File: config.mk
export PLATFORM = asap7
export DESIGN_NAME = mem_writeback
export DESIGN_NICKNAME = d
export VERILOG_FILES = /design/src/rtl/mem_writeback.sv
export SDC_FILE = /design/constraint.sdc
export NUM_CORES = 1
export LEC_CHECK = 0
export ABC_AREA = 1
export BUFFER_PORTS_ARGS = -buffer_cell BUFx4_ASAP7_75t_R
export CAP_MARGIN = 20
export CELL_PAD_IN_SITES_DETAIL_PLACEMENT = 2
export CELL_PAD_IN_SITES_GLOBAL_PLACEMENT = 2
export CORE_AREA = 1 1 16.4 16.6
export CORNER = WC
export DETAILED_ROUTE_END_ITERATION = 8
export DIE_AREA = 0 0 17.4 17.6
export PLACE_DENSITY_LB_ADDON = 0.05
export SLEW_MARGIN = 20
export SYNTH_ARGS = -nofsm -noshare
export SYNTH_HDL_FRONTEND = slang
export SYNTH_SLANG_ARGS = --single-unit
File: constraint.sdc
# times in ps, capacitances in fF
create_clock -name clk -period 970 [get_ports clk]
set_input_delay 145.5 -clock clk [delete_from_list [all_inputs] [get_ports clk]]
set_output_delay 145.5 -clock clk [all_outputs]
set_load 2 [all_outputs]
File: src/rtl/mem_writeback.sv
// -----------------------------------------------------------------------------
// mem_writeback -- final stage of the three-stage RV32I pipeline.
//
// Registers the execute-stage result into stage register M, performs the data
// memory access (valid/ready request, one response per accepted load), aligns
// and sign/zero-extends load data, and drives the register-file write port,
// which doubles as the forwarding source for execute.
//
// Ports
//   clk, reset          : clock, synchronous active-high reset
//   ex_*                : instruction presented by execute (captured when !stall)
//   stall               : freeze execute and earlier stages
//   dmem_req_*          : request channel (addr word-aligned, we, wdata, wmask)
//   dmem_resp_*         : load response, valid for one cycle
//   previous, prev_rd,
//   prev_reg_we         : writeback / forwarding data, destination, enable
// -----------------------------------------------------------------------------
module mem_writeback (
  input  logic        clk,
  input  logic        reset,
  input  logic        ex_valid,
  input  logic [31:0] ex_result,
  input  logic [31:0] ex_store_data,
  input  logic [4:0]  ex_rd,
  input  logic        ex_reg_we,
  input  logic        ex_is_load,
  input  logic        ex_is_store,
  input  logic [2:0]  ex_funct3,
  output logic        stall,
  output logic        dmem_req_valid,
  input  logic        dmem_req_ready,
  output logic [31:0] dmem_addr,
  output logic        dmem_we,
  output logic [31:0] dmem_wdata,
  output logic [3:0]  dmem_wmask,
  input  logic        dmem_resp_valid,
  input  logic [31:0] dmem_resp_data,
  output logic [31:0] previous,
  output logic [4:0]  prev_rd,
  output logic        prev_reg_we
);

  typedef enum logic [0:0] {
    ST_ISSUE = 1'b0,
    ST_WAIT  = 1'b1
  } state_e;

  state_e      state_q, state_d;

  logic        m_valid_q, m_valid_d;
  logic [31:0] m_result_q, m_result_d;
  logic [31:0] m_store_data_q, m_store_data_d;
  logic [4:0]  m_rd_q, m_rd_d;
  logic        m_reg_we_q, m_reg_we_d;
  logic        m_is_load_q, m_is_load_d;
  logic        m_is_store_q, m_is_store_d;
  logic [2:0]  m_funct3_q, m_funct3_d;

  logic        m_load_s;
  logic        m_store_s;
  logic        rd_nonzero_s;

  // Replicate the store operand across all lanes; the mask selects the lanes.
  function automatic logic [31:0] store_wdata(input logic [2:0] f3, input logic [31:0] data);
    logic [31:0] res;
    case (f3)
      3'b000:  res = {4{data[7:0]}};
      3'b001:  res = {2{data[15:0]}};
      default: res = data;
    endcase
    return res;
  endfunction

  // Byte-lane enables; misaligned low address bits are simply dropped.
  function automatic logic [3:0] store_wmask(input logic [2:0] f3, input logic [1:0] lo);
    logic [3:0] res;
    case (f3)
      3'b000:  res = 4'b0001 << lo;
      3'b001:  res = 4'b0011 << {lo[1], 1'b0};
      default: res = 4'b1111;
    endcase
    return res;
  endfunction

  // Select the addressed byte/half of the response word and extend it.
  function automatic logic [31:0] load_align(input logic [2:0] f3, input logic [1:0] lo,
                                              input logic [31:0] data);
    logic [7:0]  b;
    logic [15:0] h;
    logic [31:0] res;
    b = data[{lo, 3'b000} +: 8];
    h = lo[1] ? data[31:16] : data[15:0];
    case (f3)
      3'b000:  res = {{24{b[7]}}, b};
      3'b100:  res = {24'h000000, b};
      3'b001:  res = {{16{h[15]}}, h};
      3'b101:  res = {16'h0000, h};
      default: res = data;
    endcase
    return res;
  endfunction

  assign m_load_s     = m_valid_q & m_is_load_q;
  assign m_store_s    = m_valid_q & m_is_store_q;
  assign rd_nonzero_s = (m_rd_q != 5'd0);

  // Stage register next state: capture execute unless stalled.
  always_comb begin
    m_valid_d      = m_valid_q;
    m_result_d     = m_result_q;
    m_store_data_d = m_store_data_q;
    m_rd_d         = m_rd_q;
    m_reg_we_d     = m_reg_we_q;
    m_is_load_d    = m_is_load_q;
    m_is_store_d   = m_is_store_q;
    m_funct3_d     = m_funct3_q;
    if (!stall) begin
      m_valid_d      = ex_valid;
      m_result_d     = ex_result;
      m_store_data_d = ex_store_data;
      m_rd_d         = ex_rd;
      m_reg_we_d     = ex_reg_we;
      m_is_load_d    = ex_is_load;
      m_is_store_d   = ex_is_store;
      m_funct3_d     = ex_funct3;
    end else begin
      m_valid_d      = m_valid_q;
    end
  end

  // Access FSM: request handshake, stall generation and writeback enable.
  always_comb begin
    state_d        = state_q;
    dmem_req_valid = 1'b0;
    stall          = 1'b0;
    prev_reg_we    = 1'b0;
    case (state_q)
      ST_ISSUE: begin
        if (m_load_s) begin
          // A load always occupies at least one more cycle for its response.
          dmem_req_valid = 1'b1;
          stall          = 1'b1;
          if (dmem_req_ready) begin
            state_d = ST_WAIT;
          end else begin
            state_d = ST_ISSUE;
          end
        end else if (m_store_s) begin
          // Stores are posted: done as soon as the request is accepted.
          dmem_req_valid = 1'b1;
          stall          = ~dmem_req_ready;
        end else begin
          prev_reg_we = m_valid_q & m_reg_we_q & rd_nonzero_s;
        end
      end
      ST_WAIT: begin
        stall = ~dmem_resp_valid;
        if (dmem_resp_valid) begin
          state_d     = ST_ISSUE;
          prev_reg_we = m_load_s & m_reg_we_q & rd_nonzero_s;
        end else begin
          state_d = ST_WAIT;
        end
      end
      default: begin
        state_d = ST_ISSUE;
      end
    endcase
  end

  // Request fields come straight from M, so they hold while stalled.
  assign dmem_addr  = {m_result_q[31:2], 2'b00};
  assign dmem_we    = m_store_s;
  assign dmem_wdata = store_wdata(m_funct3_q, m_store_data_q);
  assign dmem_wmask = m_store_s ? store_wmask(m_funct3_q, m_result_q[1:0]) : 4'b0000;

  // Load data is forwarded combinationally in the response cycle.
  assign previous = m_load_s ? load_align(m_funct3_q, m_result_q[1:0], dmem_resp_data)
                             : m_result_q;
  assign prev_rd  = m_rd_q;

  // State and stage registers; reset abandons any access and inserts a bubble.
  always_ff @(posedge clk) begin
    if (reset) begin
      state_q        <= ST_ISSUE;
      m_valid_q      <= 1'b0;
      m_result_q     <= 32'h0000_0000;
      m_store_data_q <= 32'h0000_0000;
      m_rd_q         <= 5'd0;
      m_reg_we_q     <= 1'b0;
      m_is_load_q    <= 1'b0;
      m_is_store_q   <= 1'b0;
      m_funct3_q     <= 3'b000;
    end else begin
      state_q        <= state_d;
      m_valid_q      <= m_valid_d;
      m_result_q     <= m_result_d;
      m_store_data_q <= m_store_data_d;
      m_rd_q         <= m_rd_d;
      m_reg_we_q     <= m_reg_we_d;
      m_is_load_q    <= m_is_load_d;
      m_is_store_q   <= m_is_store_d;
      m_funct3_q     <= m_funct3_d;
    end
  end

endmodule

==> flow_metrics.py, run 1 <==
metrics = {
    "timing": {
        "clock_skew_ps": 8.45,
        "finalSetupViolCount": 0,
        "rsz0062_at_grt": "no",
        "finalSetupTns_ps": 0,
        "tightest_slew_ps": 225,
        "max_freq_mhz": 1230,
        "finalCritPeriodShare_pct": 84.1,
        "max-slew-margin-rel_pct": 29.7,
        "post-route-min-period_ps": 816,
        "finalHoldViolCount": 0,
        "slew_viol_final": 0,
    },
    "global_route": {
        "grt_max_degree": 63,
        "overflow": 0,
        "grt_first_pass_wirelength_um": 3340,
        "grt_use_total_pct": 8.82,
        "grt_pass1_vias": 6053,
    },
    "finish": {
        "multi_input_area_um2": 42.1,
        "final-seq-area_um2": 22.5,
        "finalNetCount": 900,
        "finalNonFillerCells": 907,
        "syn2layout_area_growth_pct": 26.1,
        "drive_above_1_share_pct": 36.8,
        "n_fill_cell": 1479,
        "diodes": 0,
    },
    "worst_setup_path": {
        "crit_chain": "INVx1, NAND2x1, INVx1, NAND2x1, AOI21x1, OAI21x1, NAND2x1, BUFx4",
        "reg2reg_slack_ps": 344,
        "crit_path_max_fanout": 25,
        "cp.arrival_ps": 670,
        "rr_worst_depth": 6,
        "cpLargestDelayFamily": "buffers and inverters",
        "slowest_stage": "DFFHQNx2",
        "rr_startpoint": "m_valid_q",
        "crit_required_ps": 825,
        "worst-path-buf-inv": 3,
        "rr_endpoint": "m_result_q[21]",
        "max_stage_delay_ps": 173,
        "cp_common_cell": "NAND2x1",
        "cp-start-kind": "register",
        "crit_path_end_kind": "output port",
        "critPathKind": "reg -> out",
    },
    "pwr": {
        "ir_drop_v": 0.000677,
        "p_seq_share_pct": 39.1,
        "p_int_uw": 141,
        "clkPwrFrac_pct": 21.7,
        "comb_power_share_pct": 39.2,
        "p_per_area_nw_per_um2": 2310,
        "leakage_uw": 1.19,
        "p_sw_share_pct": 36.7,
        "switchingPower_uw": 82.1,
    },
    "floorplan": {
        "core_um2": 236,
        "dieArea_um2": 306,
        "top_level_ports": 221,
        "die_h_um": 17.6,
        "row_count": 57,
        "initial_core_util_pct": 32.5,
        "fp.dieW_um": 17.4,
    },
    "clock_tree": {
        "cts_hold_buffers": 0,
        "ctsResizeCount": 0,
        "cts_root_buf": "BUFx4",
        "cts_setup_buffers": 0,
        "cts_tree": "done",
        "cts_sinks": 77,
        "clkLatencyLatePin_ps": 97,
        "clk_pin_slew_worst_paths_ps": 43,
        "cts_buffers": 9,
        "htree_levels": 3,
        "clock_path_buffers": 2,
    },
    "logic_synthesis": {
        "syn_inst": 634,
        "synthArstFlopShare_pct": 0,
        "yosysSeqAreaShare_pct": 29.2,
        "ys_seq_elements": 77,
        "synthDistinctLibCells": 29,
        "syn-mean-instance-area_um2": 0.121,
        "ys_warn_count": 1,
        "yosys_most_used_dff": "DFFHQNx1",
        "netlist_area_um2": 76.8,
    },
    "run_status": {
        "outcome": "completed",
    },
    "detailed_routing": {
        "drt-m2-wl_um": 916,
        "m3_length_um": 937,
        "vias": 5940,
        "wl_m4_um": 177,
        "ant_nets": 0,
        "wirelength_um": 2200,
        "drt-wirelength-per-cell_um": 2.42,
        "drt-initial-drc-count": 58,
        "drt_first_pass_iters": 4,
        "post-route-drc-count": 0,
        "via_per_inst": 6.55,
    },
    "worst_hold_path": {
        "whs_path_depth": 1,
        "hold_start": "m_result_q[13]",
        "hp-class": "reg -> reg",
        "min_to": "m_result_q[13]",
    },
    "placement": {
        "placedCellCount": 891,
        "gp_congestion": 0.540,
        "dp_hpwl_um": 1830,
        "io_buffers": 218,
    },
    "job": {
        "cap_violations": 0,
    },
}
## cells by family (layout without fill, tap and decap cells)
group / Yosys count / count (layout) / share of synthesized area, %
compound gates: 285 / 285 / 42.5
buf+inv: 167 / 325 / 15.9
simple gates: 104 / 104 / 12.3
flops: 77 / 77 / 29.2
other cells: 1 / 2 / 0.0570
## metal layers
metal | track usage [%] | vias to the layer above | share of wire, %
M3 | 15.9 | 307 | 43
M5 | 4.11 | 2 | 7.6
M4 | 3.46 | 144 | 8.0
M2 | 20.0 | 3134 | 42
M7 | 0 | - | 0
M1 | - | 2353 | -
M6 | 0 | 0 | 0
## worst max-delay path by stage
stage,from,to,depth (start not counted)
2_1_floorplan,dmem_resp_data[15],previous[21],7
3_3_place_gp,m_result_q[1],previous[4],8
3_5_place_dp,m_result_q[1],previous[6],8
4_1_cts,m_result_q[1],previous[6],8
5_1_grt,m_result_q[1],previous[4],8
6_report,m_result_q[1],previous[1],8
## cells in the final DEF (no fill, tap or decap), types with 2 or more instances in the layout
master and count:
BUFx5 2, INVx6 2, BUFx4 227, INVx2 2, AO221x1 7, NAND2x2 2
INVx1 79, TIELOx1 2, OAI21x1 90, AND2x2 9, NOR2x2 3, BUFx2 5
OA21x2 31, AOI21x1 132, AO21x1 19, NAND2x1 33, DFFHQNx1 76, INVx3 2
OAI22x1 4, NOR2x1 53
## power groups by stage
stage / clock network (µW) / registers (µW) / logic, µW
2_1_floorplan: 0 / 88.7 / 60.9
3_3_place_gp: 0 / 90.3 / 88.2
3_5_place_dp: 0 / 90.4 / 89.1
4_1_cts: 50.7 / 87.5 / 89.3
5_1_grt: 53.1 / 88.0 / 92.7
6_report: 48.7 / 87.4 / 87.8
## registers in the layout, summed over array words and instances (netlist names)
register and flops:
m_funct3_q 3, m_is_load_q 1, m_store_data_q 32, state_q 1, m_is_store_q 1, m_reg_we_q 1
m_valid_q 1, prev_rd 5, m_result_q 32
## metrics by stage
stage / total power, µW / utilization [%] / worst slack [ps] / area, µm² / hold slack (ps)
2_1_floorplan: 150 / - / 459 / 76.8 / 75.0
3_5_place_dp: 180 / 40.1 / 267 / 94.7 / 78.7
4_1_cts: 227 / 41.0 / 151 / 96.8 / 78.6
3_3_place_gp: 179 / 40.1 / 291 / 94.7 / 77.5
5_1_grt: 234 / 41.0 / 116 / 96.8 / 78.5
6_report: 224 / 41.0 / 154 / 96.8 / 77.4
## area by class of cell
| class | count | area share [%] |
|---|---|---|
| clock buffer | 10 | 1.07 |
| clock inverter | 6 | 1.11 |
| inverter | 83 | 3.86 |
| multi-input combinational | 389 | 43.5 |
| sequential | 77 | 23.2 |
| tap | 114 | 3.43 |
| tie | 2 | 0.0904 |
| timing repair buffer | 226 | 23.8 |
## synth_stat cells, types with 4 or more instances
cell type	count	area, µm²
DFFHQNx1	77	22.5
OA21x2	31	3.16
OAI22x1	4	0.583
AO221x1	7	1.02
AOI21x1	132	15.4
BUFx12f	8	2.10
NAND2x1	33	2.89
BUFx6f	8	1.17
INVx1	81	3.54
AND2x2	9	0.787
AO21x1	19	1.66
BUFx3	5	0.437
NOR2x1	53	4.64
BUFx2	57	4.16
OAI21x1	90	10.5
Note: power is estimated with default switching activity, not from simulation.
==> run 2: changes to the inputs <==
--- a/config.mk
+++ b/config.mk
@@ -10,10 +10,10 @@
 export CAP_MARGIN = 20
 export CELL_PAD_IN_SITES_DETAIL_PLACEMENT = 2
 export CELL_PAD_IN_SITES_GLOBAL_PLACEMENT = 2
-export CORE_AREA = 1 1 16.4 16.6
+export CORE_AREA = 1 1 16.9 17.1
 export CORNER = WC
 export DETAILED_ROUTE_END_ITERATION = 8
-export DIE_AREA = 0 0 17.4 17.6
+export DIE_AREA = 0 0 17.9 18.1
 export PLACE_DENSITY_LB_ADDON = 0.05
 export SLEW_MARGIN = 20
 export SYNTH_ARGS = -nofsm -noshare
==> constraint.sdc (replaced) <==
# times in ps, capacitances in fF
create_clock -name clk -period 760 [get_ports clk]
set_input_delay 114 -clock clk [delete_from_list [all_inputs] [get_ports clk]]
set_output_delay 114 -clock clk [all_outputs]
set_load 2 [all_outputs]
==> run 2 against run 1 <==
Against the previous run:
- first-iteration DRC count shrank 16%
- power grew 33%
- hold slack lost 22 ps
- sequential share of layout area shrank 0.37 points
- via count grew 0.47%
- flip-flop and latch count is the same
- cell area grew 1.6%
- register-to-register slack lost 110 ps
- setup slack lost 84 ps
- critical path type unchanged
- largest cell class unchanged
- largest power group unchanged
==> flow_metrics.py, run 2 (synthesis gave the netlist of run 1 again) <==
metrics = {
    "worst_setup_path": {
        "cp.arrival_ps": 576,
        "critPathKind": "reg -> out",
        "crit_required_ps": 646,
        "rr_startpoint": "m_valid_q",
        "crit_path_max_fanout": 6,
        "cp-startpoint": "m_funct3_q[0]",
        "crit_path_end_kind": "output port",
        "cp-start-kind": "register",
    },
    "placement": {
        "dp_hpwl_um": 1860,
        "placedCellCount": 900,
        "gp_congestion": 0.551,
        "io_buffers": 218,
        "dp_slack_ps": 114,
    },
    "finish": {
        "syn2layout_area_growth_pct": 28.1,
        "n_fill_cell": 1555,
        "finalNetCount": 907,
        "drive_above_1_share_pct": 37.4,
        "mostFrequentLayoutCells": "BUFx4, AOI21x1, OAI21x1",
        "diodes": 0,
        "finalNonFillerCells": 918,
        "final_common_cell": "BUFx4",
    },
    "pwr": {
        "power.total_uw": 298,
        "p_seq_share_pct": 37.3,
        "switchingPower_uw": 104,
        "p_int_uw": 193,
        "ir_drop_v": 0.000851,
        "p_sw_share_pct": 34.8,
        "comb_power_share_pct": 38.4,
        "clkPwrFrac_pct": 24.3,
        "leakage_uw": 1.23,
        "p_per_area_nw_per_um2": 3030,
    },
    "detailed_routing": {
        "vias": 5968,
        "drt-initial-drc-count": 49,
        "drt-wirelength-per-cell_um": 2.43,
        "ant_nets": 0,
        "wl_m4_um": 158,
        "post-route-drc-count": 0,
        "m3_length_um": 960,
        "wirelength_um": 2230,
        "drt_first_pass_iters": 4,
        "drt-m2-wl_um": 965,
        "via_per_inst": 6.50,
    },
    "worst_hold_path": {
        "hp-class": "in -> reg",
        "hold_start": "ex_result[4]",
    },
    "timing": {
        "holdWs_ps": 55.8,
        "setup_slack_ps": 70.3,
        "finalCritPeriodShare_pct": 90.7,
        "slew_viol_final": 0,
        "finalHoldViolCount": 0,
        "rsz0062_at_grt": "no",
        "max_freq_mhz": 1450,
        "max-slew-margin-rel_pct": 24.6,
        "post-route-min-period_ps": 690,
        "finalSetupTns_ps": 0,
        "clock_skew_ps": 6.66,
        "finalSetupViolCount": 0,
        "tightest_slew_ps": 241,
    },
    "clock_tree": {
        "cts_buffers": 9,
        "clk_pin_slew_worst_paths_ps": 41,
        "cts_setup_buffers": 0,
        "cts_sinks": 77,
        "cts_root_buf": "BUFx4",
        "clkLatencyLatePin_ps": 95,
        "cts_tree": "done",
        "htree_levels": 3,
        "clock_path_buffers": 2,
    },
    "run_status": {
        "outcome": "completed",
    },
    "floorplan": {
        "top_level_ports": 221,
        "row_count": 59,
        "initial_core_util_pct": 30.5,
        "die_h_um": 18.1,
        "dieArea_um2": 324,
        "fp.dieW_um": 17.9,
        "core_um2": 252,
    },
    "global_route": {
        "grt_first_pass_wirelength_um": 3390,
        "grt_use_total_pct": 8.44,
        "grt_max_degree": 54,
        "overflow": 0,
        "grt_pass1_vias": 6062,
    },
    "job": {
        "cap_violations": 0,
    },
}
==> run 2: cell types whose count changed in the layout (fill, tap and decap cells not counted) <==
cell / before / now
BUFx3: 0 / 3
BUFx6f: 1 / 4
BUFx16f: 0 / 2
BUFx10: 0 / 1
BUFx24: 0 / 1
BUFx4f: 1 / 0
CKINVDCx5p33: 1 / 0
INVx2: 2 / 1
INVx3: 2 / 3
INVx6: 2 / 1
==> run 2: metrics by stage <==
step	util, %	cell area [µm²]
floorplan	-	76.8
global placement	37.7	95.1
detailed placement	37.9	95.4
CTS	38.8	97.7
global route	39.0	98.4
finish	39.0	98.4
==> run 2: final cells by class <==
class / count / area (µm²) / share of cell area (%)
Multi-Input combinational cell: 389 / 42.1 / 42.8
Tie cell: 2 / 0.0875 / 0.0889
Clock inverter: 4 / 0.642 / 0.652
Sequential cell: 77 / 22.5 / 22.8
Timing Repair Buffer: 233 / 24.3 / 24.7
Tap cell: 118 / 3.44 / 3.50
Inverter: 83 / 3.75 / 3.81
Clock buffer: 12 / 1.63 / 1.66
==> run 2: path summary, 6_finish.rpt <==
kind,to,depth (start not counted),slack (ps)
setup / recovery,previous[0],7,70
setup reg to reg,m_result_q[23],6,234
hold reg to reg,m_result_q[21],1,77
hold / removal,m_result_q[4],3,56
==> run 2: what timing repair did <==
action	in CTS	in global routing
resized for setup	1	1
hold buffers	0	0
endpoints found under the hold margin	0	0
pin swaps	0	0
gates cloned	0	0
endpoints found under the setup margin	2	4
==> run 2: critical path, stage by stage, from the launching register on <==
cell      delay, ps
DFFHQNx1        125
INVx1            54
NOR2x1           60
NAND2x1          66
INVx1            55
AOI22x1          37
OAI21x1          28
BUFx4            52
==> run 2: power groups by stage <==
stage          combinational (µW)  sequential (µW)  clock [µW]
2_1_floorplan                77.5              113           0
3_3_place_gp                  114              115           0
3_5_place_dp                  116              115           0
4_1_cts                       116              111        74.7
5_1_grt                       121              112        77.5
6_report                      114              111        72.3
==> run 2: per-layer routing <==
metal / GRT usage, % / part of all wire [%] / up-vias
M6: 0 / 0 / 0
M7: 0 / 0 / -
M5: 3.54 / 6.5 / 0
M2: 20.0 / 43 / 3146
M1: - / - / 2367
M4: 2.81 / 7.1 / 141
M3: 15.3 / 43 / 314
==> run 3: changes to the inputs <==
--- a/config.mk
+++ b/config.mk
@@ -8,12 +8,13 @@
 export ABC_AREA = 1
 export BUFFER_PORTS_ARGS = -buffer_cell BUFx4_ASAP7_75t_R
 export CAP_MARGIN = 20
-export CELL_PAD_IN_SITES_DETAIL_PLACEMENT = 2
-export CELL_PAD_IN_SITES_GLOBAL_PLACEMENT = 2
-export CORE_AREA = 1 1 16.9 17.1
+export CELL_PAD_IN_SITES_DETAIL_PLACEMENT = 0
+export CELL_PAD_IN_SITES_GLOBAL_PLACEMENT = 1
+export CORE_AREA = 1 1 15.2 15.4
 export CORNER = WC
 export DETAILED_ROUTE_END_ITERATION = 8
-export DIE_AREA = 0 0 17.9 18.1
+export DIE_AREA = 0 0 16.2 16.4
+export MAX_ROUTING_LAYER = M5
 export PLACE_DENSITY_LB_ADDON = 0.05
 export SLEW_MARGIN = 20
 export SYNTH_ARGS = -nofsm -noshare
==> run 3 against run 2 <==
Against the previous run:
- maximum frequency is 4.1% lower
- die area is 18% lower
- count of clock-buffer cells in the layout is 3 lower
- wire length is 10% lower
- combinational power hardly changed
- cell area is 0.30% lower
- clock skew is 1.8 ps higher
- global-route usage is 3.7 points higher
- critical endpoint is now previous[8]
==> flow_metrics.py, run 3 (synthesis gave the netlist of run 1 again) <==
metrics = {
    "finish": {
        "final_common_cell": "BUFx4",
        "finalNetCount": 910,
        "drive_above_1_share_pct": 37.6,
        "mostFrequentLayoutCells": "BUFx4, AOI21x1, OAI21x1",
        "diodes": 0,
        "syn2layout_area_growth_pct": 27.7,
        "post-route-util_pct": 48.4,
        "finalNonFillerCells": 909,
    },
    "clock_tree": {
        "cts_sinks": 77,
        "cts_buffers": 9,
        "clk_pin_slew_worst_paths_ps": 47,
        "cts_tree": "done",
        "htree_levels": 3,
        "clkLatencyLatePin_ps": 97,
        "cts_hold_buffers": 0,
        "clock_path_buffers": 2,
        "cts_root_buf": "BUFx4",
    },
    "floorplan": {
        "top_level_ports": 221,
        "die_h_um": 16.4,
        "dieArea_um2": 266,
        "core_um2": 202,
        "fp.dieW_um": 16.2,
        "row_count": 53,
        "initial_core_util_pct": 37.9,
    },
    "detailed_routing": {
        "drt-wirelength-per-cell_um": 2.21,
        "post-route-drc-count": 0,
        "m3_length_um": 832,
        "wl_m4_um": 145,
        "drt_first_pass_iters": 4,
        "drt-initial-drc-count": 83,
        "ant_nets": 0,
        "wirelength_um": 2010,
        "vias": 5809,
        "via_per_inst": 6.39,
        "drt-m2-wl_um": 858,
    },
    "pwr": {
        "leakage_uw": 1.22,
        "p_per_area_nw_per_um2": 2920,
        "power.total_uw": 286,
        "ir_drop_v": 0.000941,
    },
    "global_route": {
        "grt_use_total_pct": 12.1,
        "grt_max_degree": 47,
        "grt_pass1_vias": 5906,
        "grt_first_pass_wirelength_um": 3070,
        "overflow": 0,
    },
    "worst_setup_path": {
        "crit_required_ps": 646,
        "rr_worst_depth": 6,
        "cp-startpoint": "m_valid_q",
        "cp.arrival_ps": 605,
        "reg2reg_slack_ps": 173,
        "rr_endpoint": "m_store_data_q[31]",
        "crit_path_end_kind": "output port",
        "critPathKind": "reg -> out",
        "crit_path_max_fanout": 22,
        "rr_startpoint": "m_valid_q",
        "cp-start-kind": "register",
    },
    "placement": {
        "gp_congestion": 0.612,
        "dp_hpwl_um": 1640,
        "placedCellCount": 887,
        "io_buffers": 218,
    },
    "run_status": {
        "outcome": "completed",
    },
    "timing": {
        "finalHoldViolCount": 0,
        "max-slew-margin-rel_pct": 34.3,
        "finalSetupViolCount": 0,
        "finalCritPeriodShare_pct": 94.7,
        "slew_viol_final": 0,
        "rsz0062_at_grt": "no",
        "clock_skew_ps": 8.43,
        "finalSetupTns_ps": 0,
        "post-route-min-period_ps": 719,
        "tightest_slew_ps": 210,
        "max_freq_mhz": 1390,
    },
    "worst_hold_path": {
        "whs_path_depth": 3,
        "min_to": "m_result_q[1]",
        "hold_start": "ex_result[1]",
        "hp-class": "in -> reg",
    },
    "job": {
        "cap_violations": 0,
    },
}
run 3: layout make-up:
type | count | area, µm²
tie | 2 | 0.0875
multi-input combinational | 390 | 42.2
clock inverter | 7 | 1.39
sequential | 77 | 22.5
fill | 1130 | 104
inverter | 83 | 3.73
timing repair buffer | 235 | 24.2
clock buffer | 9 | 0.919
tap | 106 | 3.09
run 3: report_power, final:
group | leakage, µW | internal, µW | switching (µW)
logic | 0.967 | 54.0 | 56.8
clock network | 0.0287 | 22.3 | 40.1
registers | 0.223 | 103 | 8.87
total | 1.22 | 179 | 106
run 3: how the worst max path moves through the flow:
stage                         endpoint  depth (start not counted)  slack (ps)
after floorplan            previous[0]                          6         287
after global placement    previous[17]                          8          98
after detailed placement  previous[28]                          8          84
after CTS                 previous[28]                          8          19
after global routing       previous[8]                          6           3
final                      previous[8]                          6          41
run 3: what timing repair did:
action	CTS	global route
resized for setup	1	0
pin swaps	1	1
setup buffers	0	3
endpoints found under the setup margin	18	17
cloned	1	0
run 3: stage by stage:
| stage | instance area [µm²] | hold WS [ps] | setup WS (ps) |
|---|---|---|---|
| detailed placement | 94.9 | 78.1 | 83.5 |
| finish | 98.1 | 52.2 | 40.5 |
| global placement | 94.9 | 77.4 | 98.5 |
| global route | 98.1 | 46.3 | 2.80 |
| CTS | 97.3 | 49.3 | 18.9 |
| floorplan | 76.8 | 75.0 | 287 |
run 3: critical path, cell delays in order (launching register included):
cell and delay (ps):
DFFHQNx1 123, NOR2x2 95, INVx2 121, AO21x1 58
AOI21x1 26, AOI21x1 19, BUFx4 52
run 3: routing by layer:
layer	GRT usage, %	vias to the layer above	part of all wire [%]
M1	-	2374	-
M3	16.0	302	41
M5	5.03	0	8.6
M4	2.97	140	7.2
M6	-	0	0
M7	-	-	0
M2	22.1	2993	43
